--- config.mk ---
export PLATFORM = ihp-sg13g2
export DESIGN_NAME = fifo_wr_arbiter
export DESIGN_NICKNAME = d
export VERILOG_FILES = /design/src/rtl/fifo_wr_arbiter.sv
export SDC_FILE = /design/constraint.sdc
export NUM_CORES = 1
export LEC_CHECK = 0
export BUFFER_PORTS_ARGS = -buffer_cell sg13g2_buf_2
export CORE_UTILIZATION = 40
export CTS_CLUSTER_SIZE = 6
export DETAILED_ROUTE_END_ITERATION = 10
export PLACE_DENSITY = 0.66
export SLEW_MARGIN = 0
export SYNTH_ARGS = -nofsm -noshare
export SYNTH_HDL_FRONTEND = slang
export SYNTH_SLANG_ARGS = --single-unit
--- constraint.sdc ---
create_clock -name wr_clk -period 1.63 [get_ports wr_clk]
set_input_delay 0.326 -clock wr_clk [delete_from_list [all_inputs] [get_ports wr_clk]]
set_output_delay 0.326 -clock wr_clk [all_outputs]
set_load 0.02 [all_outputs]
--- src/rtl/fifo_wr_arbiter.sv ---
// rtl/fifo_wr_arbiter.sv - round-robin burst arbiter sharing the FIFO write port
module fifo_wr_arbiter #(
    parameter int NUM_REQ   = 4,
    parameter int D_WIDTH   = 8,
    parameter int MAX_BURST = 4
) (
    input  logic                         wr_clk,
    input  logic                         reset,
    input  logic                         f_full,
    input  logic [NUM_REQ-1:0]           req,
    input  logic [NUM_REQ*D_WIDTH-1:0]   wr_data_in,
    output logic [NUM_REQ-1:0]           ack,
    output logic [NUM_REQ-1:0]           grant,
    output logic                         enable_wr,
    output logic [D_WIDTH-1:0]           wr_data,
    output logic                         busy
);

    localparam int PTR_W = $clog2(NUM_REQ);
    localparam int CNT_W = $clog2(MAX_BURST) + 1;
    localparam logic [PTR_W-1:0] LAST_IDX = PTR_W'(NUM_REQ - 1);
    localparam logic [CNT_W-1:0] LAST_CNT = CNT_W'(MAX_BURST - 1);
    localparam logic [PTR_W:0]   NREQ_EXT = (PTR_W + 1)'(NUM_REQ);

    typedef enum logic {IDLE, BURST} state_t;

    state_t             state, state_nxt;
    logic [NUM_REQ-1:0] grant_nxt;
    logic [PTR_W-1:0]   owner, owner_nxt;
    logic [PTR_W-1:0]   rr_ptr, rr_ptr_nxt;
    logic [CNT_W-1:0]   burst_cnt, burst_cnt_nxt;
    logic [PTR_W:0]     cand;
    logic [PTR_W-1:0]   sel;
    logic               found;

    always_ff @(posedge wr_clk) begin
        if (reset) begin
            state     <= IDLE;
            grant     <= '0;
            owner     <= '0;
            rr_ptr    <= '0;
            burst_cnt <= '0;
        end else begin
            state     <= state_nxt;
            grant     <= grant_nxt;
            owner     <= owner_nxt;
            rr_ptr    <= rr_ptr_nxt;
            burst_cnt <= burst_cnt_nxt;
        end
    end

    always_comb begin
        state_nxt     = state;
        grant_nxt     = grant;
        owner_nxt     = owner;
        rr_ptr_nxt    = rr_ptr;
        burst_cnt_nxt = burst_cnt;
        ack           = '0;
        enable_wr     = 1'b0;
        wr_data       = '0;
        busy          = 1'b0;
        cand          = '0;
        sel           = '0;
        found         = 1'b0;

        case (state)
            IDLE: begin
                // First requester at or after rr_ptr, wrapping modulo NUM_REQ
                for (int k = 0; k < NUM_REQ; k++) begin
                    cand = {1'b0, rr_ptr} + (PTR_W + 1)'(k);
                    if (cand >= NREQ_EXT) begin
                        cand = cand - NREQ_EXT;
                    end
                    sel = cand[PTR_W-1:0];
                    if (!found && req[sel]) begin
                        found     = 1'b1;
                        owner_nxt = sel;
                    end
                end
                if (found) begin
                    state_nxt            = BURST;
                    grant_nxt            = '0;
                    grant_nxt[owner_nxt] = 1'b1;
                    burst_cnt_nxt        = '0;
                end
            end
            BURST: begin
                busy       = 1'b1;
                wr_data    = wr_data_in[owner*D_WIDTH +: D_WIDTH];
                enable_wr  = req[owner] & ~f_full;
                ack[owner] = enable_wr;
                // A stalled last word (f_full high) neither counts nor exits
                if (!req[owner] || (enable_wr && burst_cnt == LAST_CNT)) begin
                    state_nxt  = IDLE;
                    grant_nxt  = '0;
                    rr_ptr_nxt = (owner == LAST_IDX) ? '0 : owner + 1'b1;
                end else if (enable_wr) begin
                    burst_cnt_nxt = burst_cnt + 1'b1;
                end
            end
            default: state_nxt = IDLE;
        endcase
    end

endmodule

* Word level (Yosys, flattened, before mapping)
Index checks and enable logic that the tools add are counted.
Storage, ports and cells: logic and storage cells 101, bits in read-only memories 0, flip-flop bits (word level) 12, input port bits 39, latch bits 0, output and inout bits 18, bits in writable memories 0, memories 0
Cells by class: add/subtract/negate cells 9, div/mod/pow operators 0, multipliers 0, reductions and logical operators 14, $lt $le $gt $ge 12, bitwise operators 4, shifts and indexed selects 1, equal/unequal tests 6, mux-type cells 50
Operator list (count):
- $shiftx 32x6->8 | 1
- $mux 2 | 14
- $mux 1 | 19
- $lt 2x3->1 const B | 6
- $mux 4 | 3
- $bmux 1 s2 | 5
- $ge 3x3->1 const B | 3
- $mux 3 | 3
- $mux 8 | 1
- $pmux 4 s2 | 1
- $sub 2x1->2 const B | 4
- $add 2x2->3 const B | 2
- $logic_and 1x1->1 | 6
- $pmux 3 s2 | 1
- $and 4x4->4 | 1
- $demux 1 s2 | 2
- $ge 2x1->1 const B | 2
- $logic_not 1->1 | 4
- $ne 2x1->1 const B | 2
- $ne 2x2->1 const B | 2
- $reduce_and 2->1 | 2
- $add 2x1->3 const B | 1
- $add 3x1->3 const B | 1
- $eq 3x2->1 const B | 1
- other kinds (8) | 9

* Logic depth before layout (Yosys ltp)
Gate-level depths: netlist (run 1).
depth in word-level cells 25, gate-level depth with buffers 9, mapped depth without buffers 7

* Worst setup path before layout (run 1)
OpenSTA, ideal clock, no wires.
kind input to register, from input port req[2], to register burst_cnt[1], path buffers 1, arrival time 1220 ps, stages 8, setup time 124 ps, required time 1506 ps, path slack 286 ps, path through buf_4 -> mux4_1 -> nand3b_1 -> inv_1 -> a21o_1 -> o21ai_1 -> a22oi_1 -> nor2_1
Between the ends: word-level cells in the longest chain between the ends 18, elaborated cells on any way between the ends 32, those cells by class 3 x eq/ne; 18 x mux; 1 x bitwise; 10 x reduce/logical
Ends and longest elaborated chain:
- start, declared | line 10 | input logic [NUM_REQ-1:0] req,
- $bmux 1 s2 | line 75 | if (!found && req[sel]) begin
- $mux 1 (implied by the code) | line 75
- $mux 1 | line 75
- $mux 1 | line 66 | case (state)
- $logic_not 1->1 | line 75
- $logic_and 1x1->1 | line 75
- $mux 1 | line 75
- $mux 1 | line 66
- (+2 left out)
- $mux 1 | line 75
- $mux 1 | line 66
- $logic_not 1->1 | line 75
- $logic_and 1x1->1 | line 75
- $mux 1 | line 75
- $mux 1 | line 66
- $ne 2x2->1 (no line)
- $reduce_and 3->1 (no line) (*)
- end signal, assigned | line 48 | burst_cnt <= burst_cnt_nxt;
- end, declared | line 31 | logic [CNT_W-1:0] burst_cnt, burst_cnt_nxt;
Mark *: on every way between the ends. The rest lies on a longest branch, timed or not. The select of a mux whose other input is x is not followed. A chain may end at the register's enable or synchronous reset.

* Worst setup path in the final report (run 1)
from register owner[0], to output port wr_data[4]
Between the ends: word-level cells in the longest chain between the ends 2
Ends and longest elaborated chain:
- start, declared | line 29 | logic [PTR_W-1:0] owner, owner_nxt;
- start signal, assigned | line 46 | owner <= owner_nxt;
- $shiftx 32x6->8 | line 89 | wr_data = wr_data_in[owner*D_WIDTH +: D_WIDTH];
- $mux 8 | line 66
- end, declared | line 15 | output logic [D_WIDTH-1:0] wr_data,
Every way passes these cells.

==> results of run 1 <==
-- report_power, final --
| group | total (W) | internal (W) | switching [W] |
|---|---|---|---|
| clock network | 0.000126 | 0.0000676 | 0.0000578 |
| registers | 0.000439 | 0.000426 | 0.0000132 |
| logic | 0.000323 | 0.000168 | 0.000154 |
-- metal layers --
layer	up-vias	share of wire, %	GRT usage, %
Metal5	-	0	0
Metal4	0	1.1	0
Metal3	18	36	8.22
Metal2	613	63	18.6
Metal1	707	-	-
-- final cells by class --
type	instances	area, µm²	share of cell area, %
clock buffer	3	43.5	1.52
tie	12	87.1	3.03
sequential	12	588	20.5
inverter	8	43.5	1.52
timing repair buffer	75	668	23.2
multi-input combinational	121	1440	50.3
-- path summary, 6_finish.rpt --
kind,from,to,slack (ns)
worst max register to register,rr_ptr[0]$_SDFFE_PP0P_,grant[1]$_SDFFE_PP0P_,0.14
worst min register to register,burst_cnt[2]$_SDFFE_PP0P_,burst_cnt[2]$_SDFFE_PP0P_,0.28
worst max-delay path,owner[0]$_SDFFE_PP0N_,wr_data[4],0.11
worst min-delay path,burst_cnt[2]$_SDFFE_PP0P_,burst_cnt[2]$_SDFFE_PP0P_,0.28
-- kinds of logic (layout without fill, tap and decap cells) --
group,count (synthesis),count (layout)
flip-flops,12,12
XOR/XNOR,1,1
AO/OA/AOI/OAI,28,28
multiplexers,12,12
other,1,12
buffers and inverters,22,86
AND/OR/NAND/NOR,80,80
-- placed cells by master (no fill, tap or decap) --
cell type   n
tiehi      12
a21o_1      1
or2_2       2
xnor2_1     1
or2_1       3
a221oi_1    2
buf_1      15
nand2_1    14
a21oi_1    12
nand2b_1    7
dfrbpq_1   12
mux2_1      1
a21oi_2     1
nor2_1     16
buf_2      59
nand3b_1    6
and2_1      9
mux4_1     11
buf_4       3
nor3_1     11
nor2b_1     6
nor4_1      2
inv_1       8
buf_8       1
nand4_1     1
a22oi_1     4
or4_1       1
o21ai_1     8
nand3_1     1
nor2b_2     1
-- stage by stage --
| step | power, W | setup WS [ns] | cells | cell area, µm² |
|---|---|---|---|---|
| floorplan | 0.000684 | 0.286 | 167 | 2390 |
| global placement | 0.000757 | 0.115 | 228 | 2830 |
| detailed placement | 0.000763 | 0.0948 | 228 | 2830 |
| CTS | 0.000890 | 0.0873 | 231 | 2870 |
| global route | 0.000933 | 0.000626 | 231 | 2870 |
| finish | 0.000887 | 0.109 | 231 | 2870 |
-- worst max-delay path: stages, from the launching register on --
cell	delay (ns)
dfrbpq_1	0.21
buf_2	0.16
buf_2	0.21
mux4_1	0.27
and2_1	0.08
buf_2	0.10
-- state kept, by name, indices dropped and copies added (netlist names) --
register   count
owner          2
rr_ptr         2
grant          4
burst_cnt      3
state          1
==> reports/metrics.yaml, run 1 <==
route:
  antenna_left: 0
  route.metal4.wl_um: 61
  drcViolationCount: 0
  drtPass1Iterations: 4
  drtIter0Drc: 98
  dr_wl_metal3_mm: 2.03
  vias: 1338
  wl_per_cell_um: 24.2
  post_drt_via_cell_ratio: 5.79
  drt-metal2-wl_mm: 3.50
  wl_mm: 5.59
final_layout:
  nNetsFinal: 272
  syn_to_final_growth_pct: 24.6
  layout-drive-gt1-share_pct: 29.0
  diodes: 0
  final.fill_count: 333
  final_util_pct: 53.1
die:
  dieHeight_um: 111
  core_area_mm2: 0.00541
  io_pins: 57
  initial_core_util_pct: 42.6
  tap_cells: 0
  num_rows: 19
  die_w_um: 111
  dieArea_mm2: 0.0123
clock_network:
  clkSlewWorstSetupHoldPaths_ns: 0.04
  cts_sinks: 12
  tritoncts: "done"
  cts_setup_buffers: 0
  cts_buffers: 3
  ctsResizeCount: 0
  clock_path_buffers: 2
  clk_latency_ns: 0.17
  hold_buffers: 0
  cts_root_buffer: "buf_4"
  htreeDepth: 1
critical_path:
  cp-end-kind: "output pin"
  crit_required_ns: 1.30
  rr_worst_depth: 9
  crit_type: "reg -> out"
  cp_data_arrival_time_ns: 1.19
  worstSetupStartpointType: "flip-flop"
  worstPathMaxFanout: 8
timing:
  max_freq_ghz: 0.658
  final-hold-violation-count: 0
  grt_setup_unrepaired: "no"
  finalCritPeriodShare_pct: 93.3
  fin_skew_ns: 0.000210
  relSlewSlack_pct: 86.4
  tns_ns: 0
  finalSetupViolations: 0
  hold_ws_ns: 0.282
  worst_pin_slew_ns: 0.342
  min_period_ns: 1.52
  drv_fanout: 0
  final_max_slew_viol_count: 0
logic_synthesis:
  netlist_instances: 156
  synthFlopType: "dfrbpq_1"
  synth_area_leader_cell: "dfrbpq_1"
  syn_area_mm2: 0.00231
  yosysMostFrequentCell: "nor2_1"
  yosys.area.top_type_share_pct: 25.5
  synth_seq_cells: 12
  synth_seq_area_share_pct: 25.5
  synth_xor_area_share_pct: 0.629
  synth.avg_cell_area_um2: 14.8
  post_synth_and_or_nand_nor_area_fraction_pct: 30.8
  yosys_warnings: 1
  ys_types: 31
  synth.area.top_cells: "dfrbpq_1, mux4_1, nor2_1, a21oi_1, nand2_1"
  ys_top_cells_by_count: "nor2_1, nand2_1, a21oi_1, dfrbpq_1"
  synthMuxAreaShare_pct: 19.0
  synth_compound_area_share_pct: 12.2
  synth_comb_area_leader: "simple AND/OR/NAND/NOR gates"
power:
  p_per_area_mw_per_mm2: 309
  peakVddDrop_v: 0.00373
  power_leakage_nw: 171
grt:
  antenna_found_initial: 0
  grt_max_degree: 9
  overflow: 0
  grt_pass1_wl_mm: 8.85
  track_usage_pct: 6.36
  grt_pass1_vias: 1363
status:
  outcome: "complete, no violations"
worst_hold_path:
  worst_hold_path.num_cells: 2
  hold_path.class: "reg -> reg"
placement:
  gp_routability_congestion: 0.512
  dp_hpwl_mm: 4.80
  io_buffers: 56
run:
  drv_cap: 0
Note: power is estimated with default switching activity, not from simulation.
==> inputs of run 2 (changes only) <==
--- a/config.mk
+++ b/config.mk
@@ -5,11 +5,12 @@
 export SDC_FILE = /design/constraint.sdc
 export NUM_CORES = 1
 export LEC_CHECK = 0
+export ABC_AREA = 1
 export BUFFER_PORTS_ARGS = -buffer_cell sg13g2_buf_2
 export CORE_UTILIZATION = 40
 export CTS_CLUSTER_SIZE = 6
 export DETAILED_ROUTE_END_ITERATION = 10
-export PLACE_DENSITY = 0.66
+export PLACE_DENSITY = 0.68
 export SLEW_MARGIN = 0
 export SYNTH_ARGS = -nofsm -noshare
 export SYNTH_HDL_FRONTEND = slang
==> run 2 against run 1 <==
Compared with the run above:
- clock power is 5% higher
- via count is 1.7% lower
- routed wire length is 7.7% lower
- synthesized cell count is 12% higher
- sequential power is 23% higher
- critical endpoint is now ack[0]
- largest power group is now combinational cells
==> reports/metrics.yaml, run 2 <==
status:
  outcome: "complete, no violations"
grt:
  grt_pass1_wl_mm: 8.14
  grt_pass1_vias: 1310
  antenna_found_initial: 0
  overflow: 0
  grt_max_degree: 9
  track_usage_pct: 6.48
die:
  num_rows: 18
  io_pins: 57
  initial_core_util_pct: 41.6
  core_area_mm2: 0.00474
  die_w_um: 105
  dieHeight_um: 105
  tap_cells: 0
  dieArea_mm2: 0.0111
critical_path:
  cp_num_buf_inv: 3
  cp-end-kind: "output pin"
  slowest_stage: "dfrbpq_1"
  crit_required_ns: 1.30
  critical-path-max-stage-delay_ns: 0.25
  crit_path_frequent_cell: "inv_2"
  r2r-end: "grant[1]$_SDFFE_PP0P_"
  worstSetupStartpointType: "flip-flop"
  worstPathMaxFanout: 5
  cp_top_family: "simple AND/OR/NAND/NOR gates"
  crit_type: "reg -> out"
  r2r_setup_slack_ns: 0.20
  rr_startpoint: "owner[0]$_SDFFE_PP0N_"
  rr_worst_depth: 10
  crit_chain: "inv_2, nor2_2, nand2_1, o21ai_1, nor3_1, nor3_2, inv_2, nor2_1, buf_2"
  cp_data_arrival_time_ns: 1.16
power:
  power_leakage_nw: 138
  peakVddDrop_v: 0.00550
  p_per_area_mw_per_mm2: 522
clock_network:
  htreeDepth: 1
  tritoncts: "done"
  clock_path_buffers: 2
  cts_root_buffer: "buf_4"
  cts_sinks: 12
  clkSlewWorstSetupHoldPaths_ns: 0.05
  cts_buffers: 3
  hold_buffers: 0
  clk_latency_ns: 0.17
final_layout:
  most-common-layout-cells: "buf_2, nand2_1, nor2_1"
  final.fill_count: 312
  diodes: 0
  top_register: "grant"
  final_cells: 248
  layout-drive-gt1-share_pct: 28.6
  syn_to_final_growth_pct: 32.3
  layout_commonest_cell: "buf_2"
  largest_reg_flops: 4
  top_regs: "grant: 4 flops, burst_cnt: 3 flops"
  nNetsFinal: 289
timing:
  tns_ns: 0
  finalCritPeriodShare_pct: 91.4
  worst_pin_slew_ns: 0.189
  drv_fanout: 0
  max_freq_ghz: 0.671
  final_max_slew_viol_count: 0
  fin_skew_ns: 0.00310
  finalSetupViolations: 0
  min_period_ns: 1.49
  relSlewSlack_pct: 92.4
  final-hold-violation-count: 0
logic_synthesis:
  synth_seq_area_share_pct: 29.9
  yosys.area.top_type_share_pct: 29.9
  ys_top_cells_by_count: "nand2_1, nor2_1, inv_1"
  ys_types: 22
  synth.area.top_cells: "dfrbpq_1, nand2_1, a22oi_1, nor2_1, a21oi_1"
  synth_seq_cells: 12
  yosys_warnings: 1
  synth_area_leader_cell: "dfrbpq_1"
  syn_area_mm2: 0.00197
  synth.avg_cell_area_um2: 11.3
  netlist_instances: 174
  yosysMostFrequentCell: "nand2_1"
  synthFlopType: "dfrbpq_1"
route:
  drtIter0Drc: 56
  wl_per_cell_um: 20.8
  drtPass1Iterations: 4
  vias: 1315
  drcViolationCount: 0
  wl_mm: 5.16
  post_drt_via_cell_ratio: 5.30
  antenna_left: 0
worst_hold_path:
  hold_path.class: "reg -> reg"
  worst_hold_path.num_cells: 2
  hold_path.startpoint: "burst_cnt[2]$_SDFFE_PP0P_"
  min_to: "burst_cnt[2]$_SDFFE_PP0P_"
run:
  drv_cap: 0
placement:
  gp_routability_congestion: 0.458
  dp.cells: 244
  dp_hpwl_mm: 4.48
  io_buffers: 56
==> run 2: per-stage QoR <==
stage | worst slack (ns) | hold slack [ns] | area [µm²] | utilization, % | power [W]
finish | 0.140 | 0.284 | 2600 | 55.0 | 0.00136
global route | -0.0150 | 0.300 | 2600 | 55.0 | 0.00146
detailed placement | 0.165 | 0.274 | 2540 | 53.6 | 0.00122
CTS | 0.0382 | 0.287 | 2580 | 54.6 | 0.00135
global placement | 0.146 | 0.272 | 2540 | 53.6 | 0.00122
floorplan | 0.198 | 0.255 | 2050 | - | 0.00102
==> run 2: worst max-delay path by stage <==
stage                          start               endpoint  cells after the start
5_1_grt        owner[0]$_SDFFE_PP0N_  grant[1]$_SDFFE_PP0P_                     10
3_5_place_dp                  req[1]  grant[1]$_SDFFE_PP0P_                     10
2_1_floorplan  owner[1]$_SDFFE_PP0N_                 ack[2]                      8
3_3_place_gp                  req[1]  grant[1]$_SDFFE_PP0P_                     10
4_1_cts        owner[1]$_SDFFE_PP0N_                 ack[0]                      9
6_report       owner[1]$_SDFFE_PP0N_                 ack[0]                      9
==> run 2: area by class of cell <==
type / count / area (µm²) / share of cell area [%]
Clock buffer: 3 / 43.5 / 1.67
Inverter: 20 / 112 / 4.32
Multi-Input combinational cell: 138 / 1210 / 46.5
Sequential cell: 12 / 590 / 22.6
Tie cell: 12 / 87.1 / 3.34
Timing Repair Buffer: 63 / 561 / 21.5
==> run 2: report_power, final <==
part | internal [W] | switching (W) | total [W]
sequential | 0.000487 | 0.0000510 | 0.000539
clock | 0.0000678 | 0.0000640 | 0.000132
combinational | 0.000259 | 0.000429 | 0.000688
==> run 2: metal layers <==
metal / vias up / wire, µm / global-route usage (%)
Metal5: - / 0 / 0
Metal4: 0 / 93 / 0
Metal3: 19 / 1980 / 9.28
Metal2: 572 / 3090 / 17.7
Metal1: 724 / - / -
==> run 2: cell families after synthesis <==
kind of cell           after synthesis  share of synthesized area [%]
other                                1                          0.369
XOR/XNOR                             2                           1.48
flip-flops                          12                           29.9
buffers and inverters               23                           8.67
AND/OR/NAND/NOR                     93                           37.5
AO/OA/AOI/OAI                       43                           22.1
==> run 2: timing repair <==
item | CTS | global route
gates resized for setup | 0 | 4
setup buffers | 0 | 1
endpoints found under the setup margin | 0 | 8
==> run 2: tightest hold or removal path: stages, from the launching register on <==
cell and delay (ns):
dfrbpq_1 0.18, inv_1 0.03, nor3_1 0.04
==> inputs of run 3 (changes only) <==
--- a/config.mk
+++ b/config.mk
@@ -6,11 +6,11 @@
 export NUM_CORES = 1
 export LEC_CHECK = 0
 export ABC_AREA = 1
-export BUFFER_PORTS_ARGS = -buffer_cell sg13g2_buf_2
 export CORE_UTILIZATION = 40
 export CTS_CLUSTER_SIZE = 6
 export DETAILED_ROUTE_END_ITERATION = 10
-export PLACE_DENSITY = 0.68
+export DONT_BUFFER_PORTS = 1
+export RECOVER_POWER = 100
 export SLEW_MARGIN = 0
 export SYNTH_ARGS = -nofsm -noshare
 export SYNTH_HDL_FRONTEND = slang
==> run 3 against run 2 <==
Compared with the run above:
- hold slack worse by 0.081 ns
- clock skew down 0.00056 ns
- maximum frequency is 0.41% higher
- clock power down 3%
- non-clock buffer count is 50 lower
- highest routed layer unchanged
==> reports/metrics.yaml, run 3 (same netlist as run 2, synthesis figures left out) <==
die:
  dieHeight_um: 105
  core_area_mm2: 0.00474
  dieArea_mm2: 0.0111
  tap_cells: 0
  initial_core_util_pct: 41.6
  die_w_um: 105
  io_pins: 57
  num_rows: 18
critical_path:
  rr_startpoint: "rr_ptr[0]$_SDFFE_PP0P_"
  critical-path-max-stage-delay_ns: 0.23
  slowest_stage: "dfrbpq_1"
  worstPathMaxFanout: 4
  cp-end-kind: "output pin"
  r2r_setup_slack_ns: 0.18
  worstSetupStartpointType: "flip-flop"
  r2r-end: "grant[1]$_SDFFE_PP0P_"
  crit_type: "reg -> out"
  crit_required_ns: 1.30
  cp_data_arrival_time_ns: 1.16
  crit_chain: "inv_2, nand2_1, o21ai_1, nor3_1, nor3_1, inv_2, nor2b_1, buf_1"
  rr_worst_depth: 11
clock_network:
  tritoncts: "done"
  cts_sinks: 12
  cts_buffers: 3
  cts_root_buffer: "buf_4"
  clkSlewWorstSetupHoldPaths_ns: 0.04
  htreeDepth: 1
  clock_path_buffers: 2
  clk_latency_ns: 0.17
route:
  drcViolationCount: 0
  wl_per_cell_um: 23.0
  wl_mm: 4.55
  vias: 1204
  antenna_left: 0
  post_drt_via_cell_ratio: 6.08
  drtPass1Iterations: 4
  drtIter0Drc: 69
final_layout:
  layout-drive-gt1-share_pct: 8.08
  largest_reg_flops: 4
  top_regs: "grant: 4 flops, burst_cnt: 3 flops"
  multi_input_area_mm2: 0.00120
  final.fill_count: 329
  top_register: "grant"
  nNetsFinal: 239
  diodes: 0
  most-common-layout-cells: "nand2_1, nor2_1, a21oi_1"
  layout_commonest_cell: "nand2_1"
  syn_to_final_growth_pct: 8.39
  ff_latch_area_um2: 590
power:
  power_leakage_nw: 163
  peakVddDrop_v: 0.00818
  power_w: 0.00126
  p_per_area_mw_per_mm2: 589
placement:
  gp_routability_congestion: 0.557
  dp_hpwl_mm: 3.93
  io_buffers: 0
  place_ws_ns: 0.208
grt:
  overflow: 0
  track_usage_pct: 5.90
  grt_pass1_vias: 1206
  antenna_found_initial: 0
  grt_max_degree: 10
  grt_pass1_wl_mm: 7.40
timing:
  worst_pin_slew_ns: 0.229
  finalCritPeriodShare_pct: 91.1
  hold_ws_ns: 0.203
  setup_slack_ns: 0.146
  finalSetupViolations: 0
  drv_fanout: 0
  tns_ns: 0
  min_period_ns: 1.48
  final_max_slew_viol_count: 0
  max_freq_ghz: 0.674
  relSlewSlack_pct: 90.9
  fin_skew_ns: 0.00254
  final-hold-violation-count: 0
worst_hold_path:
  worst_hold_path.num_cells: 1
  hold_path.startpoint: "reset"
  min_to: "grant[1]$_SDFFE_PP0P_"
  hold_path.class: "in -> reg"
run:
  drv_cap: 0
status:
  outcome: "complete, no violations"
==> run 3: per-layer routing <==
| layer | vias to the layer above | global-route usage (%) | wire (µm) |
|---|---|---|---|
| Metal1 | 626 | - | - |
| Metal2 | 542 | 16.9 | 2710 |
| Metal3 | 36 | 7.91 | 1620 |
| Metal4 | 0 | 0 | 228 |
| Metal5 | - | 0 | 0 |
==> run 3: worst max-delay path by stage <==
stage / startpoint / to / slack [ns] / depth (start not counted)
floorplan: owner[1]$_SDFFE_PP0N_ / ack[2] / 0.20 / 8
global placement: req[1] / grant[1]$_SDFFE_PP0P_ / 0.21 / 9
detailed placement: req[0] / grant[1]$_SDFFE_PP0P_ / 0.21 / 12
CTS: owner[0]$_SDFFE_PP0N_ / ack[0] / 0.09 / 7
global route: rr_ptr[0]$_SDFFE_PP0P_ / grant[1]$_SDFFE_PP0P_ / -0.02 / 12
finish: owner[1]$_SDFFE_PP0N_ / ack[2] / 0.15 / 8
==> run 3: where the power goes <==
part	internal (W)	switching [W]
Sequential	0.000488	0.0000614
Clock	0.0000677	0.0000600
Combinational	0.000195	0.000384
Total	0.000751	0.000506
==> run 3: critical path, delay by kind of cell, from the launching register on <==
| kind | cells | cell delay, ns |
|---|---|---|
| simple gates | 4 | 0.38 |
| buf+inv | 3 | 0.27 |
| flops | 1 | 0.23 |
| compound gates | 1 | 0.12 |
==> run 3: per-stage QoR <==
step / utilization (%) / std cells / cell area (µm²)
global route: 45.1 / 198 / 2130
floorplan: - / 185 / 2050
CTS: 44.8 / 196 / 2120
detailed placement: 43.8 / 193 / 2080
finish: 45.1 / 198 / 2130
global placement: 43.8 / 193 / 2080
==> run 3: repair_timing <==
item | in CTS | in global routing
setup buffers | 0 | 2
gates resized for setup | 0 | 3
setup endpoints to repair | 0 | 8
hold buffers | 0 | 0
==> run 3: cell type report <==
class                      count  area share [%]
tie                           12            4.08
timing repair buffer          13            4.68
multi-input combinational    138            56.3
inverter                      20            5.27
sequential                    12            27.6
clock buffer                   3            2.04
